<file path="src/rtl/fetch_unit.sv">
// Instruction fetch unit: issues word-aligned fetch requests, tracks
// in-flight requests, buffers in-order responses for decode, and drops
// responses belonging to requests issued before a redirect.
module fetch_unit #(
    parameter logic [31:0] RESET_PC = 32'h0000_0000,
    parameter int          DEPTH    = 2
) (
    input  logic        clk,
    input  logic        rst,
    output logic        imem_req_valid,
    input  logic        imem_req_ready,
    output logic [31:0] imem_req_addr,
    input  logic        imem_resp_valid,
    input  logic [31:0] imem_resp_data,
    input  logic        redirect_valid,
    input  logic [31:0] redirect_pc,
    output logic        instr_valid,
    input  logic        instr_ready,
    output logic [31:0] instr,
    output logic [31:0] instr_pc
);
    localparam int CW = $clog2(DEPTH) + 1;
    localparam int PW = $clog2(DEPTH);

    logic [31:0]   fetch_pc;
    // address of the next non-stale response; responses return in order
    logic [31:0]   resp_pc;
    logic [CW-1:0] outstanding;
    logic [CW-1:0] drop_cnt;
    logic [CW-1:0] occupancy;
    logic [PW-1:0] head;
    logic [PW-1:0] tail;
    logic [31:0]   buf_data [DEPTH];
    logic [31:0]   buf_pc   [DEPTH];

    logic [CW:0]   inflight;
    logic [31:0]   redirect_tgt;
    logic          accept;
    logic          resp_take;
    logic          push;
    logic          pop;
    logic [CW-1:0] outstanding_nxt;

    function automatic logic [PW-1:0] ptr_next(input logic [PW-1:0] p);
        return (p == PW'(DEPTH - 1)) ? '0 : p + PW'(1);
    endfunction

    // request gating, response classification and buffer push/pop strobes
    always_comb begin
        inflight        = {1'b0, outstanding} + {1'b0, occupancy};
        redirect_tgt    = redirect_pc & 32'hFFFF_FFFC;
        imem_req_valid  = !rst && (int'(inflight) < DEPTH);
        imem_req_addr   = fetch_pc;
        accept          = imem_req_valid && imem_req_ready;
        resp_take       = imem_resp_valid && (outstanding != '0);
        push            = resp_take && (drop_cnt == '0) && !redirect_valid;
        instr_valid     = !rst && (occupancy != '0);
        pop             = instr_valid && instr_ready && !redirect_valid;
        outstanding_nxt = outstanding + CW'(accept) - CW'(resp_take);
        instr           = instr_valid ? buf_data[head] : '0;
        instr_pc        = instr_valid ? buf_pc[head]   : '0;
    end

    // fetch PC, in-flight/drop counters and instruction buffer state
    always_ff @(posedge clk) begin
        if (rst) begin
            fetch_pc    <= RESET_PC;
            resp_pc     <= RESET_PC;
            outstanding <= '0;
            drop_cnt    <= '0;
            occupancy   <= '0;
            head        <= '0;
            tail        <= '0;
            for (int i = 0; i < DEPTH; i++) begin
                buf_data[i] <= '0;
                buf_pc[i]   <= '0;
            end
        end else begin
            outstanding <= outstanding_nxt;
            if (redirect_valid) begin
                // everything still in flight after this edge is stale
                fetch_pc  <= redirect_tgt;
                resp_pc   <= redirect_tgt;
                drop_cnt  <= outstanding_nxt;
                occupancy <= '0;
                head      <= '0;
                tail      <= '0;
            end else begin
                if (accept) begin
                    fetch_pc <= fetch_pc + 32'd4;
                end
                if (resp_take && (drop_cnt != '0)) begin
                    drop_cnt <= drop_cnt - CW'(1);
                end
                if (push) begin
                    buf_data[tail] <= imem_resp_data;
                    buf_pc[tail]   <= resp_pc;
                    tail           <= ptr_next(tail);
                    resp_pc        <= resp_pc + 32'd4;
                end
                if (pop) begin
                    head <= ptr_next(head);
                end
                occupancy <= occupancy + CW'(push) - CW'(pop);
            end
        end
    end
endmodule

</file>
<file path="config.mk">
export PLATFORM = ihp-sg13g2
export DESIGN_NAME = fetch_unit
export DESIGN_NICKNAME = d
export VERILOG_FILES = /design/src/rtl/fetch_unit.sv
export SDC_FILE = /design/constraint.sdc
export NUM_CORES = 1
export LEC_CHECK = 0
export ABC_AREA = 1
export BUFFER_PORTS_ARGS = -buffer_cell sg13g2_buf_2
export CAP_MARGIN = 20
export CORE_UTILIZATION = 50
export DETAILED_ROUTE_END_ITERATION = 8
export GPL_ROUTABILITY_DRIVEN = 1
export PLACE_DENSITY = 0.73
export SYNTH_ARGS = -nofsm -noshare
export SYNTH_HDL_FRONTEND = slang
export SYNTH_SLANG_ARGS = --single-unit
</file>
<file path="constraint.sdc">
create_clock -name clk -period 3 [get_ports clk]
set_input_delay 0.6 -clock clk [delete_from_list [all_inputs] [get_ports clk]]
set_output_delay 0.6 -clock clk [all_outputs]
set_load 0.05 [all_outputs]
</file>
==> results of run 1 <==
-- worst paths after layout --
check,start,endpoint,cells after the start
worst max-delay path,imem_req_addr[3]$_SDFFE_PP0P_,imem_req_addr[24]$_SDFFE_PP0P_,25
worst min-delay path,buf_pc[1][23]$_SDFFCE_PN0P_,buf_pc[1][23]$_SDFFCE_PN0P_,2
worst max register to register,imem_req_addr[3]$_SDFFE_PP0P_,imem_req_addr[24]$_SDFFE_PP0P_,25
worst min register to register,buf_pc[1][23]$_SDFFCE_PN0P_,buf_pc[1][23]$_SDFFCE_PN0P_,2
-- metrics by stage --
step | power [uW] | TNS [ns] | util, %
3_3_place_gp | 4010 | 0 | 60.1
3_5_place_dp | 4020 | 0 | 60.1
4_1_cts | 6380 | 0 | 64.4
5_1_grt | 6550 | -0.0980 | 64.8
2_1_floorplan | 3890 | 0 | -
6_report | 6350 | 0 | 64.8
-- final cells by class --
| cell class | instances | area [um2] | share of cell area, % |
|---|---|---|---|
| Inverter | 183 | 1010 | 4.46 |
| Timing Repair Buffer | 290 | 2410 | 10.6 |
| Clock inverter | 1 | 5.44 | 0.0240 |
| Tie cell | 197 | 1430 | 6.30 |
| Clock buffer | 49 | 1500 | 6.63 |
| Multi-Input combinational cell | 787 | 6870 | 30.3 |
| Sequential cell | 193 | 9450 | 41.7 |
-- cells in the final DEF, fill, tap and decap left out, types with 5 or more instances in the layout --
| cell | count |
|---|---|
| sg13g2_nor3_1 | 5 |
| sg13g2_nor2_1 | 160 |
| sg13g2_nand2_2 | 7 |
| sg13g2_nand3_1 | 35 |
| sg13g2_dfrbpq_1 | 193 |
| sg13g2_buf_8 | 33 |
| sg13g2_inv_1 | 179 |
| sg13g2_buf_1 | 122 |
| sg13g2_buf_16 | 16 |
| sg13g2_nand2_1 | 177 |
| sg13g2_nand3b_1 | 5 |
| sg13g2_a221oi_1 | 14 |
| sg13g2_xnor2_1 | 6 |
| sg13g2_a21oi_1 | 133 |
| sg13g2_nand4_1 | 5 |
| sg13g2_nand2b_1 | 12 |
| sg13g2_buf_2 | 167 |
| sg13g2_a22oi_1 | 35 |
| sg13g2_xor2_1 | 5 |
| sg13g2_nor3_2 | 10 |
| sg13g2_o21ai_1 | 167 |
| sg13g2_tiehi | 193 |
-- synth_stat cells --
cell type | instances | share of area (%)
sg13g2_nand2b_2 | 1 | 0.081
sg13g2_or3_1 | 1 | 0.071
sg13g2_inv_2 | 3 | 0.12
sg13g2_xnor2_1 | 6 | 0.48
sg13g2_inv_4 | 2 | 0.12
sg13g2_nor2b_2 | 2 | 0.14
sg13g2_nor3_2 | 10 | 0.91
sg13g2_nand2b_1 | 12 | 0.61
sg13g2_nand2_2 | 7 | 0.42
sg13g2_a21oi_2 | 2 | 0.16
sg13g2_nand3b_1 | 5 | 0.35
sg13g2_a221oi_1 | 14 | 1.1
sg13g2_nand2_1 | 177 | 7.2
sg13g2_a22oi_1 | 35 | 2.1
sg13g2_nor2_2 | 3 | 0.18
sg13g2_and2_1 | 2 | 0.10
sg13g2_inv_1 | 178 | 5.4
sg13g2_buf_1 | 73 | 2.9
sg13g2_dlygate4sd2_1 | 2 | 0.16
sg13g2_buf_4 | 2 | 0.16
sg13g2_o21ai_1 | 167 | 8.4
sg13g2_a21oi_1 | 133 | 6.7
sg13g2_dfrbpq_1 | 193 | 53
sg13g2_tiehi | 1 | 0.040
sg13g2_tielo | 1 | 0.040
sg13g2_nand3_1 | 35 | 1.8
sg13g2_xor2_1 | 5 | 0.40
sg13g2_nand4_1 | 5 | 0.30
sg13g2_nor3_1 | 5 | 0.25
sg13g2_buf_8 | 1 | 0.13
sg13g2_nor2_1 | 160 | 6.5
-- cell families (layout without fill, tap and decap cells) --
| group | count (synthesis) | in the layout | synth area share [%] |
|---|---|---|---|
| xor gates and xnor gates | 11 | 11 | 0.889 |
| other | 2 | 197 | 0.0808 |
| buffers and inverters | 261 | 523 | 9.04 |
| DFF | 193 | 193 | 52.6 |
| AOI/OAI and AO/OA | 351 | 351 | 18.6 |
| and+or+nand+nor | 425 | 425 | 18.8 |
-- state kept, by name (all words and copies together), names as in the netlist, named ones only --
name,count
drop_cnt,2
buf_data,64
head,1
outstanding,2
resp_pc,30
buf_pc,60
imem_req_addr,30
occupancy,2
tail,1
-- what timing repair did --
| item | CTS | global route |
|---|---|---|
| setup endpoints to repair | 0 | 9 |
| endpoints found under the hold margin | 0 | 0 |
| hold buffers | 0 | 0 |
| setup buffers | 0 | 18 |
-- routing by layer --
layer   up-vias  global-route usage (%)
Metal3      155                    16.3
Metal5        -                       0
Metal4        0                 0.00867
Metal2     3898                    22.6
Metal1     4892                       -
-- worst max-delay path, stage by stage, from the launching register on --
cell and delay (ns):
sg13g2_dfrbpq_1 0.21, sg13g2_nand2_2 0.09, sg13g2_nor2_2 0.09, sg13g2_nand2_2 0.08
sg13g2_nor2b_2 0.08, sg13g2_nand3_1 0.17, sg13g2_nor3_2 0.13, sg13g2_nand2_2 0.09
sg13g2_nor2b_2 0.06, sg13g2_nand3_1 0.15, sg13g2_nor3_2 0.15, sg13g2_nand4_1 0.16
sg13g2_buf_2 0.13, sg13g2_nor3_2 0.11, sg13g2_nand3_1 0.19, sg13g2_buf_1 0.11
sg13g2_buf_1 0.07, sg13g2_buf_1 0.07, sg13g2_buf_1 0.08, sg13g2_buf_1 0.07
sg13g2_buf_1 0.06, sg13g2_buf_1 0.06, sg13g2_buf_1 0.06, sg13g2_nand2_1 0.04
sg13g2_nand3_1 0.08, sg13g2_a21oi_1 0.08
-- report_power, final --
part	internal, uW	switching [uW]
Clock	1580	774
Sequential	3590	37.9
Combinational	113	256
==> results_dict.tcl, run 1 <==
set metrics [dict create \
    result_of_the_run "finished, violations left" \
    failed_checks "max-fanout violations" \
    drc 0 \
    globalRouteTotalUtil_pct 9.56 \
    post-place-ws_ns 0.184 \
    report.final.slew_viol_count 0 \
    via_count 8945 \
    largest_net_degree_at_the_start_of_global_routing 17 \
    maxClockFrequency_ghz 0.356 \
    cp_max_fo 4 \
    antenna_found_initial 0 \
    synth_warnings 1 \
    fillers 1832 \
    clock_transition_at_the_register_clock_pins_on_the_worst_setup_and_hold_paths_after_cts_ns 0.03 \
    min_period_over_period_pct 93.6 \
    cp.required_ns 3.24 \
    route.final.wire_length_mm 36.2 \
    timing.slew.headroom_pct 86.3 \
    drv_cap 0 \
    hold-worst-slack_ns 0.289 \
    numCtsBuffers 49 \
    design.die.area_um2 50400 \
    post_cts.resized_instances 0 \
    worstSetupStartpointType "flop" \
    netlist-cell-type-count 31 \
    placement.io_buffers 161 \
    wire_per_inst_um 21.3 \
    post_syn_area_per_cell_um2 14.5 \
    place_area_um2 21100 \
    timing.critical_path.to_type "flop" \
    routed-wl-metal4_um 750 \
    num_rows 49 \
    syn_area_um2 18000 \
    globalRoute.totalOverflow 0 \
    drt_first_pass_iters 4 \
    highest-signal-layer "Metal4" \
    floorplan.core_area_um2 35000 \
    routabilityCongestion 0.537 \
    final.min_clock_period_ns 2.81 \
    cellPowerDensity_nw_per_um2 280 \
    min-delay-path-class "flop to flop" \
    ctsHtreeMaxLevel 5 \
    vias_per_cell 5.26 \
    n_antenna_cell 0 \
    cts-root-to-sink-buffers 3 \
    clkLatencyLatePin_ns 0.38 \
    cts_tree "built" \
    finish.net_count 1771 \
    grt_first_pass_wirelength_mm 57.8 \
    route.metal3.wl_mm 17.2 \
    synth_seq_cells 193 \
    boundaryPins 168 \
    peakVddDrop_uv 4110 \
    finalSetupViolations 0 \
    arrival_ns 3.05 \
    seq_area_frac_synth_pct 52.6 \
    clock_sinks 193 \
    drive_gt1_share_pct 14.5 \
    synthesis.instances 1243 \
    drt-metal2-wl_mm 18.3 \
    count_of_placed_standard_cells_including_taps 1632 \
    number_of_max_fanout_violations_in_the_final_report 1 \
    first_global_vias 9296 \
    reg2reg_slack_ns 0.19 \
    dpl.hpwl_mm 28.6 \
    post-route-worst-setup-slack_ns 0.193 \
    clock-root-buffer "sg13g2_buf_8" \
    detailedRoute.firstIterationViolations 433 \
    criticalPathCategory "flop to flop" \
    timing.final.hold_violations 0 \
    p_leak_uw 0.882 \
    fin_skew_ns 0.0108 \
    synthToLayoutAreaGrowth_pct 26.3 \
    well_tap_count 0 \
    instances_no_fill 1700 \
    worstMarginPinSlew_ns 0.344 \
    die_w_um 225 \
    cell_area_after_layout_um2 22700 \
    die_boundary_height_um 225 \
    detail-route-antenna-nets 0 \
    effective_utilization_at_floorplan_pct 51.3 \
]
Note: power is estimated with default switching activity, not from simulation.
==> inputs of run 2 (changes only) <==
- ABC_AREA: 1 -> 0
- CAP_MARGIN: 20 -> unset
==> run 2 against run 1 <==
Net effect: the run still ends with max-fanout violations unresolved; register-to-register slack better by 0.83 ns; final cell count down 14%; first-iteration DRC count down 7.6%; routed wire length down 3.6%; sequential share of layout area up 2.1 points; clock skew up 0.013 ns; fmax up 23%.
==> results_dict.tcl, run 2 <==
set metrics [dict create \
    largest_net_degree_at_the_start_of_global_routing 17 \
    mostFrequentLayoutCells "sg13g2_dfrbpq_1, sg13g2_tiehi, sg13g2_buf_2, sg13g2_inv_1, sg13g2_a22oi_1" \
    yosys-top-cells-count "sg13g2_dfrbpq_1, sg13g2_inv_1, sg13g2_a22oi_1" \
    n_antenna_cell 0 \
    drc 0 \
    cellPowerDensity_nw_per_um2 292 \
    first_global_vias 8355 \
    netlist-cell-type-count 33 \
    number_of_max_fanout_violations_in_the_final_report 1 \
    cp.required_ns 2.40 \
    well_tap_count 0 \
    vias_per_cell 5.45 \
    min-delay-path-class "flop to flop" \
    fin_skew_ns 0.0240 \
    timing.final.hold_violations 0 \
    final.setup.tns_ns 0 \
    synth_top_area_share_pct 53.9 \
    critical_path.max_stage_delay_ns 0.28 \
    finalSetupViolations 0 \
    ctsHtreeMaxLevel 5 \
    critical_path.slowest_cell "sg13g2_dfrbpq_1" \
    cell_area_after_layout_um2 21600 \
    floorplan.core_area_um2 34600 \
    crit_family "buffers and inverters" \
    cp_max_fo 8 \
    worstMarginPinSlew_ns 0.483 \
    synth_warnings 1 \
    routabilityCongestion 0.525 \
    failed_checks "max-fanout violations" \
    clock-root-buffer "sg13g2_buf_8" \
    synth.most_common_cell "sg13g2_dfrbpq_1" \
    route.final.wire_length_mm 34.9 \
    largest_area_contributor_in_the_netlist "sg13g2_dfrbpq_1" \
    synth_seq_cells 193 \
    clock_transition_at_the_register_clock_pins_on_the_worst_setup_and_hold_paths_after_cts_ns 0.03 \
    ys.flop_type "sg13g2_dfrbpq_1" \
    synthToLayoutAreaGrowth_pct 23.0 \
    grt_setup_unrepaired "false" \
    seq_area_frac_synth_pct 53.9 \
    drv_cap 0 \
    fillers 1811 \
    placement.io_buffers 161 \
    report.final.slew_viol_count 0 \
    cts-root-to-sink-buffers 3 \
    syn_area_um2 17500 \
    result_of_the_run "finished, violations left" \
    timing.slew.headroom_pct 80.7 \
    grt_first_pass_wirelength_mm 54.4 \
    timing.critical_path.to_type "primary output" \
    cts.repair_timing.setup_buffer_count 0 \
    final.min_clock_period_ns 2.28 \
    detailedRoute.firstIterationViolations 400 \
    hold-worst-slack_ns 0.312 \
    p_leak_uw 0.922 \
    peakVddDrop_uv 4210 \
    registers.top_by_ff_count "buf_data" \
    numCtsBuffers 49 \
    crit_path_cell_trace "buf_1 > buf_1 > buf_1 > buf_1 > a21oi_1 > nor2_1 > buf_2" \
    clkLatencyLatePin_ns 0.39 \
    drive_gt1_share_pct 15.4 \
    instances_no_fill 1454 \
    post_cts.resized_instances 0 \
    path_common_cell "sg13g2_buf_1" \
    post_syn_area_per_cell_um2 16.8 \
    wire_per_inst_um 24.0 \
    arrival_ns 1.68 \
    detail-route-antenna-nets 0 \
    design.die.area_um2 49400 \
    antenna_found_initial 0 \
    maxClockFrequency_ghz 0.439 \
    critical_path.n_buffers_inverters 5 \
    num_rows 49 \
    synth.top_cells.by_area "sg13g2_dfrbpq_1, sg13g2_a22oi_1, sg13g2_a21oi_1" \
    clock_sinks 193 \
    count_of_placed_standard_cells_including_taps 1404 \
    finish.net_count 1525 \
    place_area_um2 20100 \
    globalRoute.totalOverflow 0 \
    globalRouteTotalUtil_pct 9.40 \
    min_period_over_period_pct 76.0 \
    boundaryPins 168 \
    die_w_um 222 \
    largest_register_ff_count 64 \
    die_boundary_height_um 222 \
    criticalPathCategory "flop to primary output" \
    cts.hold.buffers_added 0 \
    largest_registers_in_the_final_layout "buf_data x64, buf_pc x60" \
    via_count 7927 \
    drt_first_pass_iters 5 \
    dpl.hpwl_mm 27.4 \
    cts_tree "built" \
    effective_utilization_at_floorplan_pct 50.7 \
    synthesis.instances 1045 \
    worstSetupStartpointType "flop" \
]
## run 2: cell count changes after synthesis, moves of 15 or more
cell            before  now
sg13g2_nor2_1      160   75
sg13g2_buf_8         1   19
sg13g2_o21ai_1     167   34
sg13g2_buf_2         0   25
sg13g2_nand4_1       5   30
sg13g2_xor2_1        5   43
sg13g2_a21oi_1     133  116
sg13g2_inv_1       178  134
sg13g2_nand3_1      35   20
sg13g2_nor2b_1       0   68
sg13g2_and2_1        2   22
sg13g2_buf_1        73   50
sg13g2_nand2_1     177   14
sg13g2_a22oi_1      35  125
## run 2: cell type report
| class | count | area (um2) | share of cell area [%] |
|---|---|---|---|
| inverters | 134 | 729 | 3.38 |
| multi-input cells | 620 | 6280 | 29.1 |
| repair buffers | 260 | 2180 | 10.1 |
| flip-flops and latches | 193 | 9450 | 43.8 |
| tie cells | 197 | 1430 | 6.62 |
| clock inverters | 1 | 5.44 | 0.0252 |
| clock buffers | 49 | 1500 | 6.97 |
## run 2: tightest hold or removal path, delay by kind of cell (launching register included)
family | cells | cell delay, ns
AOI/OAI and AO/OA | 1 | 0.07
DFF | 1 | 0.17
buffers and inverters | 1 | 0.03
## run 2: kinds of logic (layout without fill, tap and decap cells)
logic type / Yosys count / in the layout / synth area share, %
AOI/OAI and AO/OA: 291 / 291 / 16.8
and+or+nand+nor: 271 / 271 / 14.1
buffers and inverters: 230 / 444 / 10.2
DFF: 193 / 193 / 53.9
xor gates and xnor gates: 53 / 53 / 4.39
muxes: 5 / 5 / 0.517
other: 2 / 197 / 0.0828
## run 2: path summary, 6_finish.rpt
path                                 start                       endpoint  slack, ns  depth (start not counted)
max                                   flop                       instr[8]       0.72                          7
min          buf_data[0][29]$_SDFFCE_PN0P_  buf_data[0][29]$_SDFFCE_PN0P_       0.31                          2
max reg2reg      outstanding[0]$_SDFF_PP0_   buf_data[0][6]$_SDFFCE_PN0P_       1.02                          7
min reg2reg  buf_data[0][29]$_SDFFCE_PN0P_  buf_data[0][29]$_SDFFCE_PN0P_       0.31                          2
## run 2: power by group
| part | switching [uW] | internal (uW) | total (uW) |
|---|---|---|---|
| registers | 55.5 | 3580 | 3640 |
| clock network | 773 | 1580 | 2360 |
| logic | 214 | 106 | 320 |
## run 2: stage by stage
step	worst slack, ns	utilization (%)	total power [uW]
floorplan	0.946	-	3880
global placement	0.759	58.1	3970
detailed placement	0.705	58.1	3980
CTS	0.664	62.4	6350
global route	0.532	62.4	6500
finish	0.720	62.4	6310
## run 2: layer usage
layer	share of wire, %	wire [um]	track usage [%]	vias up
Metal4	2.1	716	0.0978	2
Metal2	52	18100	22.7	3482
Metal5	0	0	0	-
Metal3	46	16100	15.5	123
Metal1	-	-	-	4320
==> inputs of run 3 (changes only) <==
- PLACE_DENSITY: 0.73 -> 0.76
- clock period: 3 -> 1.8 ns (I/O delays scaled with it)
==> run 3 against run 2 <==
Net effect: the run still ends with max-fanout violations unresolved; non-clock buffer count is 21 higher; sequential power is 66% higher; register-to-register slack worse by 0.75 ns; flip-flop and latch count stayed put; sequential share of layout area is 1.1 points lower; final area is 2.7% higher; largest cell class unchanged.
==> results_dict.tcl, run 3 (same netlist as run 2, synthesis figures left out) <==
set metrics [dict create \
    clkLatencyLatePin_ns 0.37 \
    die_boundary_height_um 222 \
    n_antenna_cell 0 \
    cellPowerDensity_nw_per_um2 475 \
    routabilityCongestion 0.536 \
    grt_first_pass_wirelength_mm 55.2 \
    detailedRoute.firstIterationViolations 366 \
    final.setup.tns_ns 0 \
    min_period_over_period_pct 94.6 \
    worstSetupStartpointType "flop" \
    clock_sinks 193 \
    critical_path.slowest_cell "sg13g2_dfrbpq_1" \
    cp.required_ns 1.44 \
    drv_cap 0 \
    effective_utilization_at_floorplan_pct 50.7 \
    cts-root-to-sink-buffers 3 \
    drc 0 \
    final.min_clock_period_ns 1.70 \
    drt_first_pass_iters 4 \
    floorplan.core_area_um2 34600 \
    timing.critical_path.to_type "primary output" \
    wire_per_inst_um 23.9 \
    largest_net_degree_at_the_start_of_global_routing 17 \
    design.die.area_um2 49400 \
    report.final.slew_viol_count 0 \
    instances_no_fill 1475 \
    vias_per_cell 5.51 \
    num_rows 49 \
    detail-route-antenna-nets 0 \
    die_w_um 222 \
    finalSetupViolations 0 \
    post-place-ws_ns 0.129 \
    registers.top_by_ff_count "buf_data" \
    hold-worst-slack_ns 0.176 \
    dpl.hpwl_mm 27.6 \
    numCtsBuffers 49 \
    synthToLayoutAreaGrowth_pct 26.3 \
    timing.final.hold_violations 0 \
    multi_input_area_um2 6290 \
    ctsHtreeMaxLevel 5 \
    cts.hold.buffers_added 0 \
    timing.slew.headroom_pct 85.5 \
    arrival_ns 1.34 \
    cp_max_fo 4 \
    number_of_max_fanout_violations_in_the_final_report 1 \
    count_of_placed_standard_cells_including_taps 1423 \
    finish.net_count 1546 \
    grt_setup_unrepaired "true" \
    well_tap_count 0 \
    antenna_found_initial 0 \
    crit_path_cell_trace "nor2_1 > or2_2 > buf_4 > buf_1 > nor2_1 > buf_4" \
    clock_transition_at_the_register_clock_pins_on_the_worst_setup_and_hold_paths_after_cts_ns 0.03 \
    globalRoute.totalOverflow 0 \
    boundaryPins 168 \
    route.final.wire_length_mm 35.3 \
    mostFrequentLayoutCells "sg13g2_tiehi, sg13g2_dfrbpq_1, sg13g2_buf_2, sg13g2_inv_1, sg13g2_a22oi_1" \
    fin_skew_ns 0.00629 \
    critical_path.max_stage_delay_ns 0.22 \
    drive_gt1_share_pct 17.8 \
    sequential_cell_area_um2 9460 \
    p_leak_uw 0.915 \
    globalRouteTotalUtil_pct 9.45 \
    failed_checks "max-fanout violations" \
    maxClockFrequency_ghz 0.587 \
    largest_register_ff_count 64 \
    min-delay-path-class "primary input to flop" \
    result_of_the_run "finished, violations left" \
    fillers 1712 \
    worstMarginPinSlew_ns 0.363 \
    layout.cells.most_common "sg13g2_tiehi" \
    first_global_vias 8552 \
    via_count 8124 \
    placement.io_buffers 161 \
    post-route-worst-setup-slack_ns 0.0974 \
    clock-root-buffer "sg13g2_buf_8" \
    cts_tree "built" \
    criticalPathCategory "flop to primary output" \
    peakVddDrop_uv 8750 \
    largest_registers_in_the_final_layout "buf_data x64, buf_pc x60" \
]
## run 3: cell count changes in the layout (fill, tap and decap cells not counted), sizes merged
cell and delta:
buf +21
## run 3: area by class of cell
cell class | instances | share of cell area (%)
sequential | 193 | 42.7
multi-input combinational | 620 | 28.4
timing repair buffer | 281 | 12.4
clock buffer | 49 | 6.79
tie | 197 | 6.45
inverter | 134 | 3.29
clock inverter | 1 | 0.0246
## run 3: report_power, final
group          internal, uW  total [uW]  switching, uW
sequential             5970        6060           91.7
combinational           189         547            357
clock                  2640        3930           1290
## run 3: critical path: cells and delay by family, from the launching register on
| family | cells | cell delay, ns |
|---|---|---|
| flip-flops | 1 | 0.22 |
| buffers and inverters | 3 | 0.37 |
| AND/OR/NAND/NOR | 3 | 0.39 |
## run 3: worst paths after layout
kind	end	cells past startpoint	slack (ns)	start
setup / recovery	instr_pc[8]	6	0.1	occupancy[1]$_SDFF_PP0_
hold / removal	buf_data[1][22]$_SDFFCE_PN0P_	3	0.18	imem_resp_data[22]
setup reg to reg	buf_data[0][31]$_SDFFCE_PN0P_	7	0.27	outstanding[0]$_SDFF_PP0_
hold reg to reg	buf_data[0][8]$_SDFFCE_PN0P_	2	0.31	buf_data[0][8]$_SDFFCE_PN0P_
## run 3: through the flow
stage               power (uW)  utilization, %  cell area, um2
finish                   10500            64.1           22200
global route             10800            64.1           22200
CTS                      10600            63.6           22000
detailed placement        6640            59.1           20400
global placement          6630            59.1           20400
floorplan                 6460               -           19000
## run 3: what timing repair did
action | 4_1_cts | 5_1_grt
resized for setup | 11 | 31
setup buffers | 2 | 0
cloned | 0 | 0
pin swaps | 1 | 0
endpoints found under the setup margin | 45 | 51
## run 3: layer usage
| metal | track usage (%) | wire (um) | vias up |
|---|---|---|---|
| Metal5 | 0 | 19 | - |
| Metal2 | 22.6 | 18200 | 3621 |
| Metal1 | - | - | 4359 |
| Metal3 | 15.5 | 15900 | 142 |
| Metal4 | 0.373 | 1090 | 2 |
